## src/rtl/regfile_pkg.sv

```systemverilog
// regfile_pkg: shared widths, the zero-register index and operand types for the register file, PC and decode blocks
package regfile_pkg;
   localparam int DATA_W   = 32;
   localparam int ADDR_W   = 5;
   localparam int NUM_REGS = 2 ** ADDR_W;
   typedef logic [ADDR_W-1:0] reg_addr_t;
   typedef logic [DATA_W-1:0] reg_data_t;
   localparam reg_addr_t ZERO_REG = 5'd0;
endpackage

```

## src/rtl/regfile_read_port.sv

```systemverilog
// regfile_read_port: one combinational read port with r0 forcing; the write-through compare exists only when REGFILE_BYPASS_EN is defined
module regfile_read_port
   import regfile_pkg::*;
(
   input  reg_addr_t addr,
   input  reg_data_t regs [NUM_REGS],
`ifdef REGFILE_BYPASS_EN
   input  logic      write,
   input  reg_addr_t we,
   input  reg_data_t writeData,
`endif
   output reg_data_t data
);
`ifdef REGFILE_BYPASS_EN
   // r0 reads zero first, then an in-flight write to this address is forwarded, else the stored value
   always_comb data = (addr == ZERO_REG) ? '0 : (write && we != ZERO_REG && we == addr) ? writeData : regs[addr];
`else
   // r0 reads zero, everything else comes straight from storage
   always_comb data = (addr == ZERO_REG) ? '0 : regs[addr];
`endif
endmodule

```

## src/rtl/register_file.sv

```systemverilog
// register_file: MIPS32 32x32 register file, two combinational read ports, one write port; REGFILE_BYPASS_EN enables write-through forwarding
module register_file
   import regfile_pkg::*;
(
   input  logic      clk,
   input  logic      rst,
   input  reg_addr_t rs,
   input  reg_addr_t ra,
   input  reg_addr_t we,
   input  reg_data_t writeData,
   input  logic      write,
   output reg_data_t readDatars,
   output reg_data_t readDatara
);
   reg_data_t regs [NUM_REGS];
   // Asynchronous clear of all registers; writes to r0 are dropped so it stays zero forever
   always_ff @(posedge clk or negedge rst)
      if (!rst) begin
         for (int i = 0; i < NUM_REGS; i++) regs[i] <= '0;
      end
      else if (write && we != ZERO_REG) regs[we] <= writeData;
   regfile_read_port portRs (
      .addr(rs),
      .regs(regs),
`ifdef REGFILE_BYPASS_EN
      .write(write),
      .we(we),
      .writeData(writeData),
`endif
      .data(readDatars)
   );
   regfile_read_port portRa (
      .addr(ra),
      .regs(regs),
`ifdef REGFILE_BYPASS_EN
      .write(write),
      .we(we),
      .writeData(writeData),
`endif
      .data(readDatara)
   );
endmodule

```

## config.mk

```make
export PLATFORM = ihp-sg13g2
export DESIGN_NAME = register_file
export DESIGN_NICKNAME = d
export VERILOG_FILES = /design/src/rtl/regfile_pkg.sv /design/src/rtl/regfile_read_port.sv /design/src/rtl/register_file.sv
export SDC_FILE = /design/constraint.sdc
export NUM_CORES = 2
export LEC_CHECK = 0
export BUFFER_PORTS_ARGS = -buffer_cell sg13g2_buf_2
export CAP_MARGIN = 20
export CORE_MARGIN = 20
export CORE_UTILIZATION = 67
export DETAILED_ROUTE_END_ITERATION = 8
export GPL_TIMING_DRIVEN = 0
export PLACE_DENSITY = 0.95
export SLEW_MARGIN = 20
export SYNTH_ARGS = -nofsm -noshare
export SYNTH_HDL_FRONTEND = slang
export SYNTH_SLANG_ARGS = --single-unit
```

## constraint.sdc

```tcl
create_clock -name clk -period 1.5 [get_ports clk]
set_clock_uncertainty 0.15 [all_clocks]
set_input_delay 0.075 -clock clk [delete_from_list [all_inputs] [get_ports clk]]
set_output_delay 0.075 -clock clk [all_outputs]
set_load 0.01 [all_outputs]
```

# Word level (Yosys, flattened, before mapping)
# Index checks and enable logic that the tools add are counted.
# op_classes
n_addsub	0
n_mul	0
div	0
order_cmp	4
n_eq_ne	0
shift	0
mux	11
n_bitwise	3
n_reduce_logical	5
# op_table
cell	n
bitwise mux 1024 bit	1
binary-select mux 32 bit (select 5 bit)	2
2-to-1 mux 32 bit	7
demux 32 bit (select 5 bit)	1
greater-or-equal comparator 6 bit (second input constant)	3
NOT 5 -> 6 bit	3
zero test 5 bit	2
less-than comparator 6 x 1 -> 1 bit (second input constant)	1
nonzero test 5 bit	1
logical AND 1 bit	2
# totals
register_bits	1024
latch_bits	0
ram_bits	0
mem_bits_ro	0
input_bits	50
out_inout_bits	64
word_cells	55
n_memories	0

# Logic depth before layout (Yosys ltp)
# logic_depth
depth_word	6
depth_mapped	9
depth_no_buf	5

# Cells and area by module
# A second synthesis with hierarchy kept.
# hier_totals
hier_cells	3561
hier_area_um2	101850.4
# modules_own_cells
module	instances	cells_each	area_each_um2	seq_area_each_um2
register_file	1	2297	71327.7	48596.9
regfile_read_port	2	632	15261.4	0.0

# Worst setup path after synthesis
# OpenSTA, ideal clock, no wires.
# synth_timing
path_kind	input to output
startpoint	input ra[2]
endpoint	output readDatara[10]
t_arrival_ns	0.904
required_time_ns	1.275
slack_ns	0.371
cell_stages	6
path_cell_list	buf_8 buf_8 buf_8 mux4_1 mux4_1 mux2_1
# synth_between
elab_chain_len	5
# synth_lines
element	line	rtl
start: declaration	register_file.sv:8	input reg_addr_t ra,
NOT 5 -> 6 bit (implied by the code)	regfile_read_port.sv:19	always_comb data = (addr == ZERO_REG) ? '0 : regs[addr];
binary-select mux 32 bit (select 5 bit)	regfile_read_port.sv:19	
2-to-1 mux 32 bit (implied by the code) (2 in a row)	regfile_read_port.sv:19	
2-to-1 mux 32 bit (*)	regfile_read_port.sv:19	
end: declaration	register_file.sv:13	output reg_data_t readDatara
# Every way passes the cells marked *; elsewhere a longest branch is shown, timed or not. The select of a mux whose other input is x is not followed.

# Final worst setup path
# layout_timing
startpoint	input ra[3]
endpoint	output readDatara[16]
# The elaborated chain is that of the path after synthesis.

==> impl_results.md <==
- WP data required: approximately 1300 ps
- Hold crit path type: in -> reg
- Largest family of logic cells by synthesized area: multiplexers
- Status: finished, violations left
- Number of H-tree levels: 5
- Hpwl dp: between 200 and 300 mm
- Worst-Margin Slew: about 650 ps
- Synth top area cells: dfrbpq_1 48%, mux2_1 21%, mux4_1 17%
- Final cell count without fillers: roughly 4800
- Number of max-fanout violations in the final report: 1
- Initial Util: 0.682
- Final worst slack: -877 ps
- CTS tree: built
- CP endpoint kind: output pin
- Total track usage: 0.285
- Final WL: ~460 mm
- Synthesis Warnings: 1
- Wire length on Metal2: 145 mm
- Compound-Gate Fraction of Synth Area: 0.0342
- Max Transition Viols Final: 0
- Design Area, Final: 123000 µm²
- Yosys reg bits: between 900 and 1000
- Die height: about 430 µm
- TritonCTS Buffers: ~170
- Most frequent cells in the layout: 1136 x mux2_1, 661 x dfrbpq_1, 657 x buf_1
- Num rows: roughly 100
- Placed cell areas: around 110000 µm²
- Worst Path Buf+Inv: 5
- Kind of cell adding the most delay to the critical path: buffers and inverters
- Mux contribution to synthesized area: 0.378
- Core area: around 150000 µm²
- Biggest register: regs
- Final core utilization: 0.829
- Clock Latency Late Sink: 420 ps
- Area share of the largest cell type after synthesis: 0.482
- Largest net degree at the start of global routing: 17
- Top Registers: regs x992
- XOR/XNOR Fraction of Synth Area: 0
- CTS Root Cell: buf_16
- Leak Pwr: 3.16 µW
- Fillers: between 3000 and 4000
- IO Port Bufs: 69
- Die outline area: 183000 µm²
- Max incr delay on CP: between 500 and 600 ps
- Critical Path, Cell by Cell: buf_4, buf_4, buf_2, buf_1, nor2_2, a221oi_1, a221oi_1, buf_2
- Clock buffer depth: 4
- Metal4 wire len: 120 mm
- VDD IR max: around 32 mV
- Largest register FFs: between 900 and 1000
- Netlist Area Pre-Place: between 100000 and 150000 µm²
- Hold Violations, Final: 0
- Vias per cell: around 12
- Sequential fraction of the synthesis area: 0.482
- Simple-gate share of the synthesized area: 0.0281
- Synth Net Count: about 3800
- RSZ-0062 raised after global routing: true
- Global route overflow: 0
- Initial antenna violation count: 1
- RePlAce Congestion: 0.620
- Syn avg cell area: 27.2 µm²
- Slowest-stage cell, CP: a221oi_1
- WL/cell: 95.3 µm
- Residual DRC count: 0
- Num ports: 114
- Tap Count: 0
- Via count: ~55000
- Routed wire length on Metal3: ~160 mm
- WS Path Type: in -> out
- Vias in the first global route: ~47000
- Commonest non-fill, non-tap cell in the layout: mux2_1
- Final Cycle Share: 1.58
- Syn Inst Count: about 3700
- Rel. slew slack: 0.740
- CP Max Fanout: 8
- Minimum clock period: ~2400 ps
- Die width: between 400 and 500 µm
- Min Hold Slack: roughly 160 ps
- Initial DRC count: approximately 12000
- DP Worst Slack: -2720 ps
- Worst Path Arrival: roughly 2200 ps
- CP startpoint kind: primary input
- Post-synth top area cell: dfrbpq_1
- Setup Viol. Count Final: between 700 and 800
- # diodes: 0
- Fmax: approximately 0.42 GHz
- Antenna viol nets, final: 0
- 1st-pass router iterations: 9
- Main flop type after synthesis: dfrbpq_1
- Max Cap Violations: 0
- Global-route wire length before repair: approximately 550 mm
- Post-placement cell count: roughly 4300
- Clock Pin Slew Worst Setup and Hold Paths: ~20 ps
- Nets: between 4000 and 5000
- Clock sink count: between 900 and 1000
- Pwr Density: about 740 nW/µm²
- Highest Signal Layer: Metal5
- Synth-to-layout area growth: 21.6%
- FF-to-FF setup slack: 700 ps
- Fraction of layout cells with a size suffix above 1: 0.280
- Library cells used by synthesis: 36
- Failing checks: fanout limit, setup timing
[power by group]
group / switching (µW) / internal, µW
clock network: 9820 / 17200
logic: 8360 / 7930
registers: 4180 / 42900
[tightest hold or removal path, cell delays in order]
cell           delay [ps]
dlygate4sd3_1         360
buf_1                 120
mux2_1                130
[per-stage QoR]
| stage | TNS, ps | total power, µW |
|---|---|---|
| 2_1_floorplan | 0 | 52400 |
| 3_3_place_gp | - | 57700 |
| 3_5_place_dp | -375000 | 57300 |
| 4_1_cts | -21230 | 85000 |
| 5_1_grt | -47170 | 89900 |
| 6_report | -119090 | 90400 |
[cells in the mapped netlist, types with 3 or more instances]
master / number
a21oi_1: 70
a221oi_1: 116
a22oi_1: 56
and2_1: 48
and4_1: 4
buf_1: 139
buf_16: 11
buf_2: 46
buf_4: 80
buf_8: 199
dfrbpq_1: 992
inv_1: 10
mux2_1: 1166
mux4_1: 445
nand2_1: 64
nand2_2: 3
nand2b_1: 51
nand3_1: 4
nand3b_1: 3
nand4_1: 7
nor2_1: 66
nor2_2: 8
nor2b_1: 28
nor2b_2: 4
nor3_1: 10
nor3_2: 6
nor4_2: 3
o21ai_1: 55
or2_1: 3
[per-layer routing]
metal | up-vias | GRT usage
Metal2 | 25400 | 0.563
Metal5 | - | 0.0406
Metal3 | 9211 | 0.391
Metal4 | 2918 | 0.176
Metal1 | 17600 | -
[path summary, 6_finish.rpt]
path	start	to	depth (start not counted)
max	ra[3]	readDatara[16]	8
min	writeData[1]	regs[385]	3
max reg2reg	regs[866]	regs[866]	2
min reg2reg	regs[524]	regs[524]	1
max in group asynchronous	rst	regs[372]	7
min in group asynchronous	rst	regs[970]	3
[layout make-up]
class                      count  area [µm²]  share of cell area
multi-input combinational   2228       44800               0.365
inverter                      12        78.0            0.000636
timing repair buffer         908       11700              0.0956
sequential                   992       49200               0.401
clock buffer                 177        8030              0.0655
buffer                       472        8780              0.0716
[cells by family after synthesis]
group           after synthesis
buf+inv                     487
compound gates              299
mux                        1611
simple gates                318
flops                       992
[timing repair]
item                       4_1_cts  5_1_grt
hold endpoints to repair       284        0
setup buffers                  181       85
hold buffers                    33        0
gates resized for setup        910      220
setup endpoints to repair       81      155
pin swaps                      143      116
Power figures use the tool's default switching activity.
